<file path="src/rtl/fab_uart_pkg.sv">
// Shared constants and state encoding for the fabric-side UART receiver.
// Oversampling ratio, frame geometry and the receiver FSM states live here.
package fab_uart_pkg;

   localparam int OVERSAMPLE   = 16;
   localparam int DATA_BITS    = 8;
   localparam int START_SAMPLE = 7;

   localparam int TICK_W = $clog2(OVERSAMPLE);
   localparam int BIT_W  = $clog2(DATA_BITS);

   typedef enum logic [2:0] {
      IDLE,
      START,
      DATA,
      STOP,
      BREAK
   } rx_state_t;

endpackage

</file>
<file path="src/rtl/fab_uart_rx_if.sv">
// Fabric-side bundle of the UART receiver: serial line in, FIFO read port and
// status/error flags out. The receiver is the slave; fabric logic is the master.
interface fab_uart_rx_if;

   logic       RX;
   logic       RD_EN;
   logic [7:0] RD_DATA;
   logic       EMPTY;
   logic       FULL;
   logic       INT;
   logic       FRAME_ERR;
   logic       OVERRUN;
   logic       ERR_CLR;

   modport slave (
      input  RX, RD_EN, ERR_CLR,
      output RD_DATA, EMPTY, FULL, INT, FRAME_ERR, OVERRUN
   );

   modport master (
      output RX, RD_EN, ERR_CLR,
      input  RD_DATA, EMPTY, FULL, INT, FRAME_ERR, OVERRUN
   );

endinterface

</file>
<file path="src/rtl/fab_uart_rx_fifo.sv">
// Show-ahead synchronous FIFO: the head entry is presented on rd_data while
// not empty; a push into a full FIFO is taken only when a pop frees a slot.
module fab_uart_rx_fifo #(
   parameter  int DEPTH = 16,
   parameter  int WIDTH = 8,
   localparam int AW    = $clog2(DEPTH),
   localparam int CW    = AW + 1
) (
   input  logic             clk,
   input  logic             rst_n,
   input  logic             wr_en,
   input  logic [WIDTH-1:0] wr_data,
   input  logic             rd_en,
   output logic [WIDTH-1:0] rd_data,
   output logic             empty,
   output logic             full,
   output logic [CW-1:0]    count
);

   logic [WIDTH-1:0] mem [DEPTH];
   logic [AW-1:0]    wr_ptr;
   logic [AW-1:0]    rd_ptr;
   logic             do_push;
   logic             do_pop;

   assign empty   = (count == '0);
   assign full    = (count == CW'(DEPTH));
   assign do_pop  = rd_en && !empty;
   assign do_push = wr_en && (!full || do_pop);

   // Head is forced to zero when empty so the output has a defined reset value.
   assign rd_data = empty ? '0 : mem[rd_ptr];

   // NOTE: the storage array has no reset; only pointers and count need one,
   // and leaving the array unreset lets it map onto plain RAM/LUT storage.
   always_ff @(posedge clk) begin
      if (do_push) mem[wr_ptr] <= wr_data;
   end

   always_ff @(posedge clk or negedge rst_n) begin
      if (!rst_n) begin
         wr_ptr <= '0;
         rd_ptr <= '0;
         count  <= '0;
      end else begin
         if (do_push) wr_ptr <= wr_ptr + AW'(1);
         if (do_pop)  rd_ptr <= rd_ptr + AW'(1);
         case ({do_push, do_pop})
            2'b10:   count <= count + CW'(1);
            2'b01:   count <= count - CW'(1);
            default: count <= count;
         endcase
      end
   end

endmodule

</file>
<file path="src/rtl/fab_uart_rx.sv">
// 8N1 UART receiver (LSB first) with 16x oversampling, show-ahead byte FIFO,
// framing-error pulse, sticky overrun flag and a level interrupt.
module fab_uart_rx
   import fab_uart_pkg::*;
#(
   parameter int BAUD_DIV   = 27,
   parameter int FIFO_DEPTH = 16
) (
   input  logic         CLK,
   input  logic         RESET_N,
   fab_uart_rx_if.slave bus
);

   localparam int PW = $clog2(BAUD_DIV);
   localparam int CW = $clog2(FIFO_DEPTH) + 1;

   localparam logic [PW-1:0]     PRESC_MAX  = PW'(BAUD_DIV - 1);
   localparam logic [TICK_W-1:0] START_TICK = TICK_W'(START_SAMPLE);
   localparam logic [TICK_W-1:0] LAST_TICK  = TICK_W'(OVERSAMPLE - 1);
   localparam logic [BIT_W-1:0]  LAST_BIT   = BIT_W'(DATA_BITS - 1);

   rx_state_t            state;
   rx_state_t            state_next;
   logic                 rx_meta;
   logic                 rx_sync;
   logic [PW-1:0]        presc;
   logic                 tick;
   logic [TICK_W-1:0]    tick_cnt;
   logic [BIT_W-1:0]     bit_cnt;
   logic [DATA_BITS-1:0] shift_reg;
   logic                 tick_clr;
   logic                 bit_clr;
   logic                 shift_en;
   logic                 push_req;
   logic                 frame_err_set;
   logic                 overrun_set;
   logic                 frame_err;
   logic                 overrun;
   logic [7:0]           fifo_data;
   logic                 fifo_empty;
   logic                 fifo_full;
   logic [CW-1:0]        fifo_count;

   // NOTE: sequential state is always assigned with <= so every flop samples
   // pre-edge values; blocking here would make the synchroniser collapse.
   always_ff @(posedge CLK or negedge RESET_N) begin
      if (!RESET_N) begin
         rx_meta <= 1'b1;
         rx_sync <= 1'b1;
      end else begin
         rx_meta <= bus.RX;
         rx_sync <= rx_meta;
      end
   end

   assign tick = (presc == PRESC_MAX);

   always_ff @(posedge CLK or negedge RESET_N) begin
      if (!RESET_N) begin
         state <= IDLE;
      end else begin
         state <= state_next;
      end
   end

   // NOTE: every output of this block gets a default first, so no path
   // through the case leaves a signal unassigned and no latch is inferred.
   always_comb begin
      state_next    = state;
      tick_clr      = 1'b0;
      bit_clr       = 1'b0;
      shift_en      = 1'b0;
      push_req      = 1'b0;
      frame_err_set = 1'b0;
      unique case (state)
         IDLE: begin
            tick_clr = 1'b1;
            bit_clr  = 1'b1;
            if (!rx_sync) state_next = START;
         end
         START: begin
            if (tick && tick_cnt == START_TICK) begin
               if (!rx_sync) begin
                  state_next = DATA;
                  tick_clr   = 1'b1;
               end else begin
                  state_next = IDLE;
               end
            end
         end
         DATA: begin
            if (tick && tick_cnt == LAST_TICK) begin
               shift_en = 1'b1;
               if (bit_cnt == LAST_BIT) state_next = STOP;
            end
         end
         STOP: begin
            // Leaving at mid-stop-bit keeps the receiver ready for a start bit
            // that follows immediately.
            if (tick && tick_cnt == LAST_TICK) begin
               if (rx_sync) begin
                  push_req   = 1'b1;
                  state_next = IDLE;
               end else begin
                  frame_err_set = 1'b1;
                  state_next    = BREAK;
               end
            end
         end
         BREAK: begin
            if (rx_sync) state_next = IDLE;
         end
         default: state_next = IDLE;
      endcase
   end

   always_ff @(posedge CLK or negedge RESET_N) begin
      if (!RESET_N) begin
         presc     <= '0;
         tick_cnt  <= '0;
         bit_cnt   <= '0;
         shift_reg <= '0;
      end else begin
         if (state == IDLE || tick) presc <= '0;
         else                       presc <= presc + PW'(1);

         if (tick_clr)  tick_cnt <= '0;
         else if (tick) tick_cnt <= tick_cnt + TICK_W'(1);

         if (bit_clr)       bit_cnt <= '0;
         else if (shift_en) bit_cnt <= bit_cnt + BIT_W'(1);

         if (shift_en) shift_reg <= {rx_sync, shift_reg[DATA_BITS-1:1]};
      end
   end

   // A good byte is lost only if the FIFO is full and nobody pops this cycle.
   assign overrun_set = push_req && (fifo_count == CW'(FIFO_DEPTH)) && !bus.RD_EN;

   always_ff @(posedge CLK or negedge RESET_N) begin
      if (!RESET_N) begin
         frame_err <= 1'b0;
         overrun   <= 1'b0;
      end else begin
         frame_err <= frame_err_set;
         if (overrun_set)      overrun <= 1'b1;
         else if (bus.ERR_CLR) overrun <= 1'b0;
      end
   end

   fab_uart_rx_fifo #(
      .DEPTH (FIFO_DEPTH),
      .WIDTH (8)
   ) u_fifo (
      .clk     (CLK),
      .rst_n   (RESET_N),
      .wr_en   (push_req),
      .wr_data (shift_reg),
      .rd_en   (bus.RD_EN),
      .rd_data (fifo_data),
      .empty   (fifo_empty),
      .full    (fifo_full),
      .count   (fifo_count)
   );

   assign bus.RD_DATA   = fifo_data;
   assign bus.EMPTY     = fifo_empty;
   assign bus.FULL      = fifo_full;
   assign bus.FRAME_ERR = frame_err;
   assign bus.OVERRUN   = overrun;
   assign bus.INT       = !fifo_empty || overrun;

endmodule

</file>
<file path="src/flat_wrapper.sv">
// flat-port wrapper written by rule: the top's interface ports become plain ports
module fab_uart_rx_flat import fab_uart_pkg::*;
#(
   parameter int BAUD_DIV   = 27,
   parameter int FIFO_DEPTH = 16
)
  (CLK, RESET_N, bus_RX, bus_RD_EN, bus_ERR_CLR, bus_RD_DATA, bus_EMPTY, bus_FULL, bus_INT, bus_FRAME_ERR, bus_OVERRUN);
  fab_uart_rx_if bus_i ();
  input  logic CLK;
  input  logic RESET_N;
  input wire logic [$bits(bus_i.RX)-1:0] bus_RX;
  input wire logic [$bits(bus_i.RD_EN)-1:0] bus_RD_EN;
  input wire logic [$bits(bus_i.ERR_CLR)-1:0] bus_ERR_CLR;
  output wire logic [$bits(bus_i.RD_DATA)-1:0] bus_RD_DATA;
  output wire logic [$bits(bus_i.EMPTY)-1:0] bus_EMPTY;
  output wire logic [$bits(bus_i.FULL)-1:0] bus_FULL;
  output wire logic [$bits(bus_i.INT)-1:0] bus_INT;
  output wire logic [$bits(bus_i.FRAME_ERR)-1:0] bus_FRAME_ERR;
  output wire logic [$bits(bus_i.OVERRUN)-1:0] bus_OVERRUN;
  assign bus_i.RX = bus_RX;
  assign bus_i.RD_EN = bus_RD_EN;
  assign bus_i.ERR_CLR = bus_ERR_CLR;
  assign bus_RD_DATA = bus_i.RD_DATA;
  assign bus_EMPTY = bus_i.EMPTY;
  assign bus_FULL = bus_i.FULL;
  assign bus_INT = bus_i.INT;
  assign bus_FRAME_ERR = bus_i.FRAME_ERR;
  assign bus_OVERRUN = bus_i.OVERRUN;
  fab_uart_rx #(.BAUD_DIV(BAUD_DIV), .FIFO_DEPTH(FIFO_DEPTH)) u_core (.CLK(CLK), .RESET_N(RESET_N), .bus(bus_i));
endmodule
</file>
<file path="config.mk">
export PLATFORM = ihp-sg13g2
export DESIGN_NAME = fab_uart_rx_flat
export DESIGN_NICKNAME = d
export VERILOG_FILES = /design/src/rtl/fab_uart_pkg.sv /design/src/rtl/fab_uart_rx_if.sv /design/src/rtl/fab_uart_rx_fifo.sv /design/src/rtl/fab_uart_rx.sv /design/src/flat_wrapper.sv
export SDC_FILE = /design/constraint.sdc
export NUM_CORES = 1
export LEC_CHECK = 0
export BUFFER_PORTS_ARGS = -buffer_cell sg13g2_buf_2
export CAP_MARGIN = 0
export CORE_ASPECT_RATIO = 1.1
export CORE_UTILIZATION = 61
export CTS_CLUSTER_DIAMETER = 30
export CTS_CLUSTER_SIZE = 6
export DETAILED_ROUTE_END_ITERATION = 8
export PLACE_DENSITY_LB_ADDON = 0.2
export SYNTH_ARGS = -nofsm -noshare
export SYNTH_HDL_FRONTEND = slang
export SYNTH_HIERARCHICAL = 1
export SYNTH_SLANG_ARGS = --single-unit
</file>
<file path="constraint.sdc">
create_clock -name CLK -period 2.5 [get_ports CLK]
set_input_delay 0.25 -clock CLK [delete_from_list [all_inputs] [get_ports CLK]]
set_output_delay 0.25 -clock CLK [all_outputs]
set_load 0.03 [all_outputs]
</file>
==> metrics.log, run 1 <==
INFO  metric layout_setup_ws = 0.371 ns
INFO  metric initial_core_util = around three fifths
INFO  metric most_common_cell_after_layout_fill_and_taps_aside = dfrbpq_1
INFO  metric slew_violations = 0
INFO  metric critPathRequiredTime = 2.25 ns
INFO  metric drive_above_1_share = 10.2%
INFO  metric endpoint_kind = primary output
INFO  metric tap-cell-count = 0
INFO  metric fin_crit = 2.13 ns
INFO  metric cp-start-kind = flip-flop
INFO  metric cp_max_fo = 8
INFO  metric total_power = 8.05 mW
INFO  metric largest_register_ffs = 128
INFO  metric cts_tree = done
INFO  metric buffer_ports.inserted = 17
INFO  metric cts-root-buf = buf_8
INFO  metric post_cts_resized = 0
INFO  metric ctsHoldBuffers = 1
INFO  metric wl_metal3 = 9.86 mm
INFO  metric clock-skew-final = between 0.008 and 0.009 ns
INFO  metric die_height = 200 um
INFO  metric flow.area_growth_from_synthesis = 13.7%
INFO  metric synth_cells = 605
INFO  metric synthesis.yosys.warnings = 5
INFO  metric detailed_place.area = 15500 sq um
INFO  metric static-leakage-power = just under 600 nW
INFO  metric worst_ir_drop_vdd = 7500 uV
INFO  metric timing.setup.tns = 0 ns
INFO  metric detailedPlacementHpwl = 16.3 mm
INFO  metric metal2_routed_wirelength_after_detailed_routing = around 13 mm
INFO  metric antenna_cells = 0
INFO  metric synthesis.area = 15000 sq um
INFO  metric routed_wirelength = ~23 mm
INFO  metric cts.clk_slew.worst_paths = 0.03 ns
INFO  metric arrival_worst_endpoint = 1.88 ns
INFO  metric max_fanout_violation_count = 1
INFO  metric maximum_level_of_the_cts_h_tree = 5
INFO  metric max_freq = about 0.47 GHz
INFO  metric floorplan.die_area = 36900 sq um
INFO  metric setup-violations-final = 0
INFO  metric die_x = 185 um
INFO  metric criticalPathCategory = flip-flop to primary output
INFO  metric final_net_count = 804
INFO  metric layout.cell_area.non_filler = 17100 sq um
INFO  metric avgSynthCellArea = 24.9 sq um
INFO  metric fp.coreArea = 24300 sq um
INFO  metric flip_flop_cell_with_the_highest_count_after_synthesis = dfrbpq_1
INFO  metric metal4RoutedLength = between 500 and 600 um
INFO  metric worst_slew_margin = 80.8%
INFO  metric grt_setup_unrepaired = no
INFO  metric post-route-period-util = 85.2%
INFO  metric vias = 5006
INFO  metric num_io_pins = 18
INFO  metric route.antenna.remaining_nets = 0
INFO  metric fin_cells = 805
INFO  metric cts_setup_buffers = 0
INFO  metric placed_cells = 747
INFO  metric hold_path_class = input port to flip-flop
INFO  metric hold_viol = 0
INFO  metric first_pass_grt_wire_length = 36.6 mm
INFO  metric run_status = finished with violations
INFO  metric gp_routability_congestion = 0.478
INFO  metric post-route-drc-count = 0
INFO  metric globalRouteOverflowTotal = 0
INFO  metric mostFrequentLayoutCells = dfrbpq_1 (168), mux2_1 (146), tiehi (128)
INFO  metric route.detailed.vias_per_inst = 6.22
INFO  metric synth.ff_latch_count = between 150 and 200
INFO  metric antenna_found_initial = 0
INFO  metric total_power_density_per_cell_area = 471 nW/um^2
INFO  metric grt_start_max_net_pins = 17
INFO  metric vias_in_the_first_global_route = 5369
INFO  metric worst_skew_pair.late_latency = ~0.37 ns
INFO  metric worst-slew-pin-transition = around 0.48 ns
INFO  metric failed_checks = max-fanout violations
INFO  metric tritoncts_num_sinks = 168
INFO  metric placement_rows = 43
INFO  metric drtPass1Iterations = 4
INFO  metric drtIter0Drc = 213
INFO  metric maxCapViolCount = 0
INFO  metric yosysSeqAreaShare = around 55%
INFO  metric wl_per_cell = 28.6 um
INFO  metric clock_tree.buffer_depth = 3
INFO  metric numCtsBuffers = 49
INFO  metric global_routing_usage_summed_across_all_routing_layers = around 8.7%
INFO  metric yosysUniqueCellTypes = 38
INFO  metric detailedPlace.worstSlack = 0.447 ns
[per-stage QoR]
stage	hold slack [ns]	utilization [%]
5_1_grt	0.0655	70.5
3_3_place_gp	0.184	64.1
4_1_cts	0.0592	70.5
2_1_floorplan	0.184	-
3_5_place_dp	0.186	64.1
6_report	0.0744	70.5
[worst max-delay path, stage by stage (launching register included)]
cell      delay [ns]
dfrbpq_1        0.34
buf_2           0.27
buf_2           0.21
mux4_1          0.26
mux2_1          0.13
o21ai_1         0.12
a21oi_1         0.06
buf_2           0.13
[path summary, 6_finish.rpt]
path	to	depth (start not counted)	slack [ns]	startpoint
min reg2reg	u_core/rx_sync	0	0.19	u_core/rx_meta
max reg2reg	u_core/u_fifo/mem[6][2]	10	0.42	u_core/presc[0]
max in group asynchronous	u_core/u_fifo/wr_ptr[0]	3	1.86	RESET_N
min in group asynchronous	u_core/u_fifo/rd_ptr[3]	1	0.12	RESET_N
min	u_core/bus.OVERRUN	3	0.07	bus_ERR_CLR
max	bus_RD_DATA[5]	7	0.37	u_core/u_fifo/rd_ptr[1]
[area by class of cell]
type	count	area (sq um)
Sequential cell	168	8230
Timing Repair Buffer	77	606
Clock buffer	49	1500
Tie cell	128	929
Fill cell	986	7160
Inverter	13	70.8
Clock inverter	8	43.5
Multi-Input combinational cell	362	5720
[cells by family (layout without fill, tap and decap cells)]
logic type | count (synthesis) | in the layout | share of synthesized area [%]
buffers and inverters | 74 | 147 | 7.19
other | 1 | 128 | 0.0483
multiplexers | 178 | 178 | 25.7
AO/OA/AOI/OAI | 51 | 51 | 3.24
AND/OR/NAND/NOR | 118 | 118 | 7.64
flip-flops | 168 | 168 | 54.7
XOR/XNOR | 15 | 15 | 1.45
[power by group]
part           switching [mW]  internal (mW)
sequential              0.127           3.81
combinational           0.550          0.788
clock                   0.872           1.91
[cell usage after synthesis, drive strengths merged (2+ instances only)]
cell	instances	area, sq um
dfrbpq	168	8230
mux2	146	2650
buf	53	894
mux4	32	1220
o21ai	25	227
nor2	24	174
a21oi	18	163
nand2	17	149
nand2b	17	160
nand3	14	127
inv	13	70.8
xnor2	12	174
nand3b	9	114
nand4	9	98.0
dlygate4sd2	8	116
nor3	5	52.6
nor4	5	76.2
a22oi	4	43.4
or2	4	36.3
or3	4	52.6
and2	3	27.2
nor2b	3	27.2
xor2	3	43.5
a21o	2	25.4
a221oi	2	29.0
and3	2	25.4
[per-layer routing]
layer	up-vias	share of wire (%)	track usage (%)
Metal5	-	0	0
Metal2	2332	55	21.8
Metal4	0	2.2	0.305
Metal3	79	43	13.7
Metal1	2595	-	-
(Power assumes the default switching activity.)
==> run 2: changes to the inputs <==
--- a/config.mk
+++ b/config.mk
@@ -12,6 +12,7 @@
 export CTS_CLUSTER_DIAMETER = 30
 export CTS_CLUSTER_SIZE = 6
 export DETAILED_ROUTE_END_ITERATION = 8
+export GPL_TIMING_DRIVEN = 0
 export PLACE_DENSITY_LB_ADDON = 0.2
 export SYNTH_ARGS = -nofsm -noshare
 export SYNTH_HDL_FRONTEND = slang
==> run 2 against run 1 <==
Effect of this change:
- the flow still finishes with violations (max-fanout violations)
- sequential share of layout area decreased by 2.2 points
- utilization increased by 3.4 points
- via count increased by 2.0%
- total power increased by 2.3%
- critical path depth increased by 7
- hold slack improved by 0.0049 ns
- critical path type is now flip-flop to flip-flop
- critical endpoint is now u_core/u_fifo/mem[1][3]
==> metrics.log, run 2 (same netlist as run 1, synthesis figures left out) <==
INFO  metric numCtsBuffers = 49 (unchanged)
INFO  metric antenna_cells = 0 (unchanged)
INFO  metric floorplan.die_area = 36900 sq um (unchanged)
INFO  metric drtPass1Iterations = 4 (unchanged)
INFO  metric critPathRequiredTime = 2.75 ns (+0.50 ns)
INFO  metric placed_cells = 783 (+4.8%)
INFO  metric maxCapViolCount = 0 (unchanged)
INFO  metric detailedPlacementHpwl = 18.3 mm (+12%)
INFO  metric final_net_count = 840 (+4.5%)
INFO  metric timing.setup.tns = 0 ns (unchanged)
INFO  metric final_core_utilization = 73.9% (+3.4 points)
INFO  metric global_routing_usage_summed_across_all_routing_layers = 9.50% (+0.77 points)
INFO  metric max_freq = 0.436 GHz (-7.2%)
INFO  metric tritoncts_num_sinks = 168 (unchanged)
INFO  metric cts_tree = done
INFO  metric placement_rows = 43 (unchanged)
INFO  metric route.antenna.remaining_nets = 0 (unchanged)
INFO  metric run_status = finished with violations
INFO  metric post-route-period-util = 91.8% (+6.6 points)
INFO  metric criticalPathCategory = flip-flop to flip-flop
INFO  metric worst-slew-pin-transition = 0.438 ns (-0.0427 ns)
INFO  metric worst_skew_pair.late_latency = 0.38 ns (about the same)
INFO  metric die_height = 200 um (unchanged)
INFO  metric largest_register_ffs = 128 (unchanged)
INFO  metric worst_slew_margin = 82.5% (+1.7 points)
INFO  metric most_common_cell_after_layout_fill_and_taps_aside = dfrbpq_1
INFO  metric cts-root-buf = buf_8
INFO  metric routed_wirelength = 25.0 mm (+8.7%)
INFO  metric post-route-drc-count = 0 (unchanged)
INFO  metric route.detailed.vias_per_inst = 6.07 (-2.3%)
INFO  metric endpoint_kind = flip-flop
INFO  metric vias = 5108 (+2.0%)
INFO  metric tap-cell-count = 0 (unchanged)
INFO  metric drive_above_1_share = 14.9% (+4.7 points)
INFO  metric flow.area_growth_from_synthesis = 19.2%
INFO  metric mostFrequentLayoutCells = dfrbpq_1 (168), mux2_1 (146), tiehi (128)
INFO  metric slew_violations = 0 (unchanged)
INFO  metric worst_ir_drop_vdd = 5680 uV (-24%)
INFO  metric fin_crit = 2.29 ns (+0.165 ns)
INFO  metric hold_path_class = input port to flip-flop
INFO  metric antenna_found_initial = 0 (unchanged)
INFO  metric cp_max_fo = 8 (unchanged)
INFO  metric globalRouteOverflowTotal = 0 (unchanged)
INFO  metric wl_per_cell = 29.7 um (+4.0%)
INFO  metric maximum_level_of_the_cts_h_tree = 5 (unchanged)
INFO  metric total_power_density_per_cell_area = 459 nW/um^2 (-2.5%)
INFO  metric vias_in_the_first_global_route = 5502 (+2.5%)
INFO  metric num_io_pins = 18 (unchanged)
INFO  metric cts.clk_slew.worst_paths = 0.03 ns (about the same)
INFO  metric drtIter0Drc = 272 (+28%)
INFO  metric grt_start_max_net_pins = 17 (unchanged)
INFO  metric fin_cells = 841 (+4.5%)
INFO  metric buffer_ports.inserted = 17 (unchanged)
INFO  metric grt_setup_unrepaired = no
INFO  metric cp-start-kind = flip-flop
INFO  metric initial_core_util = 62.0% (unchanged)
INFO  metric static-leakage-power = 538 nW (-6.7%)
INFO  metric setup-violations-final = 0 (unchanged)
INFO  metric hold_viol = 0 (unchanged)
INFO  metric final.fill_count = 956 (-3.0%)
INFO  metric first_pass_grt_wire_length = 39.0 mm (+6.6%)
INFO  metric total_power = 8.23 mW (+2.3%)
INFO  metric failed_checks = max-fanout violations
INFO  metric clock-skew-final = 0.0101 ns (+0.00116 ns)
INFO  metric max_fanout_violation_count = 1 (unchanged)
INFO  metric fp.coreArea = 24300 sq um (unchanged)
INFO  metric die_x = 185 um (unchanged)
INFO  metric arrival_worst_endpoint = 2.54 ns (+0.66 ns)
INFO  metric gp_routability_congestion = 0.475 (-0.59%)
INFO  metric clock_tree.buffer_depth = 3 (unchanged)
## run 2: metrics by stage
step / instance area (sq um) / setup slack (ns) / hold WS [ns]
after global routing: 17900 / 0.0529 / 0.0599
after CTS: 17900 / 0.0486 / 0.0634
after global placement: 16100 / 0.390 / 0.188
after floorplan: 16000 / 0.743 / 0.184
final: 17900 / 0.206 / 0.0793
after detailed placement: 16400 / 0.155 / 0.191
## run 2: path summary, 6_finish.rpt
check,from,end,slack [ns],cells past startpoint
setup / recovery,u_core/presc[2],u_core/u_fifo/mem[1][3],0.21,14
hold / removal,bus_ERR_CLR,u_core/bus.OVERRUN,0.08,3
setup reg to reg,u_core/presc[2],u_core/u_fifo/mem[1][3],0.21,14
hold reg to reg,u_core/rx_meta,u_core/rx_sync,0.20,0
max in group asynchronous,RESET_N,u_core/presc[0],1.68,4
min in group asynchronous,RESET_N,u_core/tick_cnt[0],0.27,2
## run 2: cell type report
cell class                 count  area, sq um  share of cell area [%]
timing repair buffer          52          421                    2.35
clock buffer                  49         1500                    8.39
clock inverter                 8         43.5                   0.243
sequential                   168         8230                    45.9
buffer                        61         1010                    5.63
multi-input combinational    362         5730                    31.9
tie                          128          929                    5.18
inverter                      13         70.8                   0.395
## run 2: critical path: stages (launching register included)
cell      delay (ns)
dfrbpq_1        0.16
buf_2           0.07
buf_1           0.15
nand2b_1        0.11
or4_1           0.16
buf_2           0.08
buf_1           0.14
or2_1           0.19
nor2_2          0.12
buf_1           0.12
buf_1           0.18
nand3b_1        0.20
nand3b_1        0.19
buf_8           0.14
mux2_1          0.14
## run 2: metal layers
metal	global-route usage, %	wire length, um	vias up
Metal1	-	-	2666
Metal2	24.8	13800	2345
Metal3	13.9	10200	97
Metal4	0.512	996	0
Metal5	0	0	-
## run 2: power by group
part / internal [mW] / total [mW] / switching, mW
Sequential: 3.81 / 3.87 / 0.0636
Clock: 1.91 / 2.78 / 0.875
Combinational: 0.881 / 1.58 / 0.700
## run 2: timing repair
item | 4_1_cts | 5_1_grt
hold endpoints to repair | 1 | 0
resized for setup | 1 | 2
setup buffers | 0 | 0
hold buffers | 1 | 0
endpoints found under the setup margin | 7 | 22
==> run 3: changes to the inputs <==
--- a/config.mk
+++ b/config.mk
@@ -7,7 +7,7 @@
 export LEC_CHECK = 0
 export BUFFER_PORTS_ARGS = -buffer_cell sg13g2_buf_2
 export CAP_MARGIN = 0
-export CORE_ASPECT_RATIO = 1.1
+export CORE_ASPECT_RATIO = 1.5
 export CORE_UTILIZATION = 61
 export CTS_CLUSTER_DIAMETER = 30
 export CTS_CLUSTER_SIZE = 6
==> run 3 against run 2 <==
Effect of this change:
- the flow still finishes with violations (max-fanout violations)
- combinational power about the same
- sequential cell count unchanged
- clock skew about the same
- via count increased by 0.94%
- sequential share of layout area about the same
==> metrics.log, run 3 (same netlist as run 1, synthesis figures left out) <==
INFO  metric detailedPlacementHpwl = 19.5 mm (+6.8%)
INFO  metric routed_wirelength = 25.4 mm (+1.6%)
INFO  metric failed_checks = max-fanout violations
INFO  metric route.antenna.remaining_nets = 0 (unchanged)
INFO  metric final.fill_count = 937 (-2.0%)
INFO  metric metal4RoutedLength = 817 um (-18%)
INFO  metric cp_buf_inv_count = 7 (unchanged)
INFO  metric flow.area_growth_from_synthesis = 19.3% (about the same)
INFO  metric max_fanout_violation_count = 1 (unchanged)
INFO  metric cell_count_of_the_worst_hold_path = 3 (unchanged)
INFO  metric arrival_worst_endpoint = 2.57 ns (+0.03 ns)
INFO  metric reg2reg_setup_slack = 0.18 ns (-0.03 ns)
INFO  metric detailed_place.area = 16400 sq um (about the same)
INFO  metric cts.clk_slew.worst_paths = 0.03 ns (about the same)
INFO  metric cts-root-buf = buf_8
INFO  metric initial_core_util = 62.3% (+0.34 points)
INFO  metric cp-start-kind = flip-flop
INFO  metric layout.cell_area.non_filler = 17900 sq um (about the same)
INFO  metric delay_of_the_slowest_cell_on_the_worst_path = 0.21 ns (about the same)
INFO  metric max_freq = 0.431 GHz (-1.2%)
INFO  metric wl_per_cell = 30.2 um (+1.4%)
INFO  metric worstHoldStart = bus_ERR_CLR
INFO  metric fin_crit = 2.32 ns (+0.0270 ns)
INFO  metric worst_slew_margin = 80.3% (-2.3 points)
INFO  metric tap-cell-count = 0 (unchanged)
INFO  metric vias = 5156 (+0.94%)
INFO  metric wl_metal3 = 9.70 mm (-5.3%)
INFO  metric crit-reg2reg-launch = u_core/presc[2]
INFO  metric critPathMostFrequentCell = buf_1
INFO  metric slew_violations = 0 (unchanged)
INFO  metric grt_start_max_net_pins = 17 (unchanged)
INFO  metric total_power = 8.24 mW (about the same)
INFO  metric vias_in_the_first_global_route = 5611 (+2.0%)
INFO  metric worst_ir_drop_vdd = 7830 uV (+38%)
INFO  metric hold_viol = 0 (unchanged)
INFO  metric tritoncts_num_sinks = 168 (unchanged)
INFO  metric most_common_cell_after_layout_fill_and_taps_aside = dfrbpq_1
INFO  metric gp_routability_congestion = 0.476 (+0.27%)
INFO  metric worst-slew-pin-transition = 0.495 ns (+0.0568 ns)
INFO  metric endpoint_kind = flip-flop
INFO  metric floorplan.die_area = 37100 sq um (+0.58%)
INFO  metric run_status = finished with violations
INFO  metric timing.critical_path.slowest_stage_cell = nand3b_1
INFO  metric maxCapViolCount = 0 (unchanged)
INFO  metric clock_tree.buffer_depth = 3 (unchanged)
INFO  metric cp_max_fo = 8 (unchanged)
INFO  metric clock-skew-final = 0.00991 ns (-0.000203 ns)
INFO  metric numCtsBuffers = 49 (unchanged)
INFO  metric globalRouteOverflowTotal = 0 (unchanged)
INFO  metric post-route-drc-count = 0 (unchanged)
INFO  metric timing.setup.tns = 0 ns (unchanged)
INFO  metric critical_path.reg2reg.endpoint = u_core/u_fifo/mem[1][2]
INFO  metric cts_setup_buffers = 0 (unchanged)
INFO  metric drtIter0Drc = 190 (-30%)
INFO  metric whs_endpoint = u_core/bus.OVERRUN
INFO  metric final_net_count = 841 (+0.12%)
INFO  metric num_io_pins = 18 (unchanged)
INFO  metric placement_rows = 50 (+16%)
INFO  metric cts_tree = done
INFO  metric grt_setup_unrepaired = no
INFO  metric route.detailed.vias_per_inst = 6.12 (+0.82%)
INFO  metric largest_register_ffs = 128 (unchanged)
INFO  metric crit_chain = buf_2, buf_1, nand2b_1, or4_1, buf_2, buf_1, or2_1, nor2_2, buf_1, buf_1, nand3b_1, nand3b_1, buf_8, mux2_1
INFO  metric maximum_level_of_the_cts_h_tree = 5 (unchanged)
INFO  metric setup-violations-final = 0 (unchanged)
INFO  metric final_core_utilization = 74.4% (+0.45 points)
INFO  metric drive_above_1_share = 15.1% (+0.22 points)
INFO  metric die_height = 227 um (+14%)
INFO  metric first_pass_grt_wire_length = 40.3 mm (+3.5%)
INFO  metric buffer_ports.inserted = 17 (unchanged)
INFO  metric post-route-period-util = 92.8% (+1.1 points)
INFO  metric die_x = 163 um (-12%)
INFO  metric drtPass1Iterations = 4 (unchanged)
INFO  metric fp.coreArea = 24100 sq um (-0.55%)
INFO  metric global_routing_usage_summed_across_all_routing_layers = 9.73% (+0.23 points)
INFO  metric antenna_found_initial = 0 (unchanged)
INFO  metric critPathRequiredTime = 2.75 ns (about the same)
INFO  metric static-leakage-power = 530 nW (-1.5%)
INFO  metric total_power_density_per_cell_area = 459 nW/um^2 (about the same)
INFO  metric hold_path_class = input port to flip-flop
INFO  metric criticalPathCategory = flip-flop to flip-flop
INFO  metric worst_r2r_path_depth = 14 (unchanged)
INFO  metric metal2_routed_wirelength_after_detailed_routing = 14.9 mm (+8.1%)
INFO  metric antenna_cells = 0 (unchanged)
INFO  metric worst_skew_pair.late_latency = 0.37 ns (about the same)
INFO  metric cpLargestDelayFamily = simple AND/OR/NAND/NOR gates
INFO  metric mostFrequentLayoutCells = dfrbpq_1 (168), mux2_1 (146), tiehi (128)
[run 3: cell count changes in the layout (fill, tap and decap cells not counted)]
cell   before  now
buf_2      27   29
buf_1      41   40
[run 3: repair_timing]
action,in CTS,in global routing
hold buffers,1,0
gates resized for setup,1,4
endpoints found under the hold margin,1,0
endpoints found under the setup margin,7,49
[run 3: layer usage]
layer   GRT usage [%]  up-vias  part of all wire (%)
Metal1              -     2675                     -
Metal2           26.7     2381                    59
Metal3           13.3      100                    38
Metal4          0.377        0                   3.2
Metal5              0        -                     0
[run 3: worst max path at each step]
stage / from / to / slack, ns / cells past startpoint
2_1_floorplan: u_core/presc[0] / u_core/u_fifo/mem[1][0] / 0.74 / 10
3_3_place_gp: u_core/presc[0] / u_core/u_fifo/mem[1][1] / 0.38 / 10
3_5_place_dp: u_core/presc[2] / u_core/u_fifo/mem[1][3] / 0.11 / 14
4_1_cts: u_core/u_fifo/rd_ptr[0] / bus_RD_DATA[6] / 0.05 / 8
5_1_grt: u_core/presc[2] / u_core/u_fifo/mem[1][3] / 0.04 / 14
6_report: u_core/presc[2] / u_core/u_fifo/mem[1][2] / 0.18 / 14
[run 3: area by class of cell]
class                      instances  area, sq um  area share (%)
multi-input combinational        362         5730            31.9
buffer                            61         1010            5.63
clock inverter                     8         43.5           0.243
tie                              128          929            5.18
inverter                          13         70.8           0.394
clock buffer                      49         1500            8.38
timing repair buffer              53          432            2.41
sequential                       168         8230            45.9
[run 3: power by group]
group          total, mW  switching, mW  internal (mW)
sequential          3.87         0.0650           3.81
clock               2.77          0.866           1.91
combinational       1.59          0.708          0.885
total               8.24           1.64           6.60
[run 3: worst register-to-register path, stage delays in order, from the launching register on]
cell	delay [ns]
dfrbpq_1	0.17
buf_2	0.07
buf_1	0.14
nand2b_1	0.13
or4_1	0.17
buf_2	0.09
buf_1	0.14
or2_1	0.19
nor2_2	0.14
buf_1	0.12
buf_1	0.18
nand3b_1	0.21
nand3b_1	0.18
buf_8	0.13
mux2_1	0.15
[run 3: per-stage QoR]
stage / setup slack (ns) / hold WS (ns) / instances
2_1_floorplan: 0.743 / 0.184 / 732
3_3_place_gp: 0.381 / 0.186 / 749
3_5_place_dp: 0.109 / 0.188 / 784
4_1_cts: 0.0468 / 0.0562 / 842
5_1_grt: 0.0386 / 0.0580 / 842
6_report: 0.179 / 0.0726 / 842
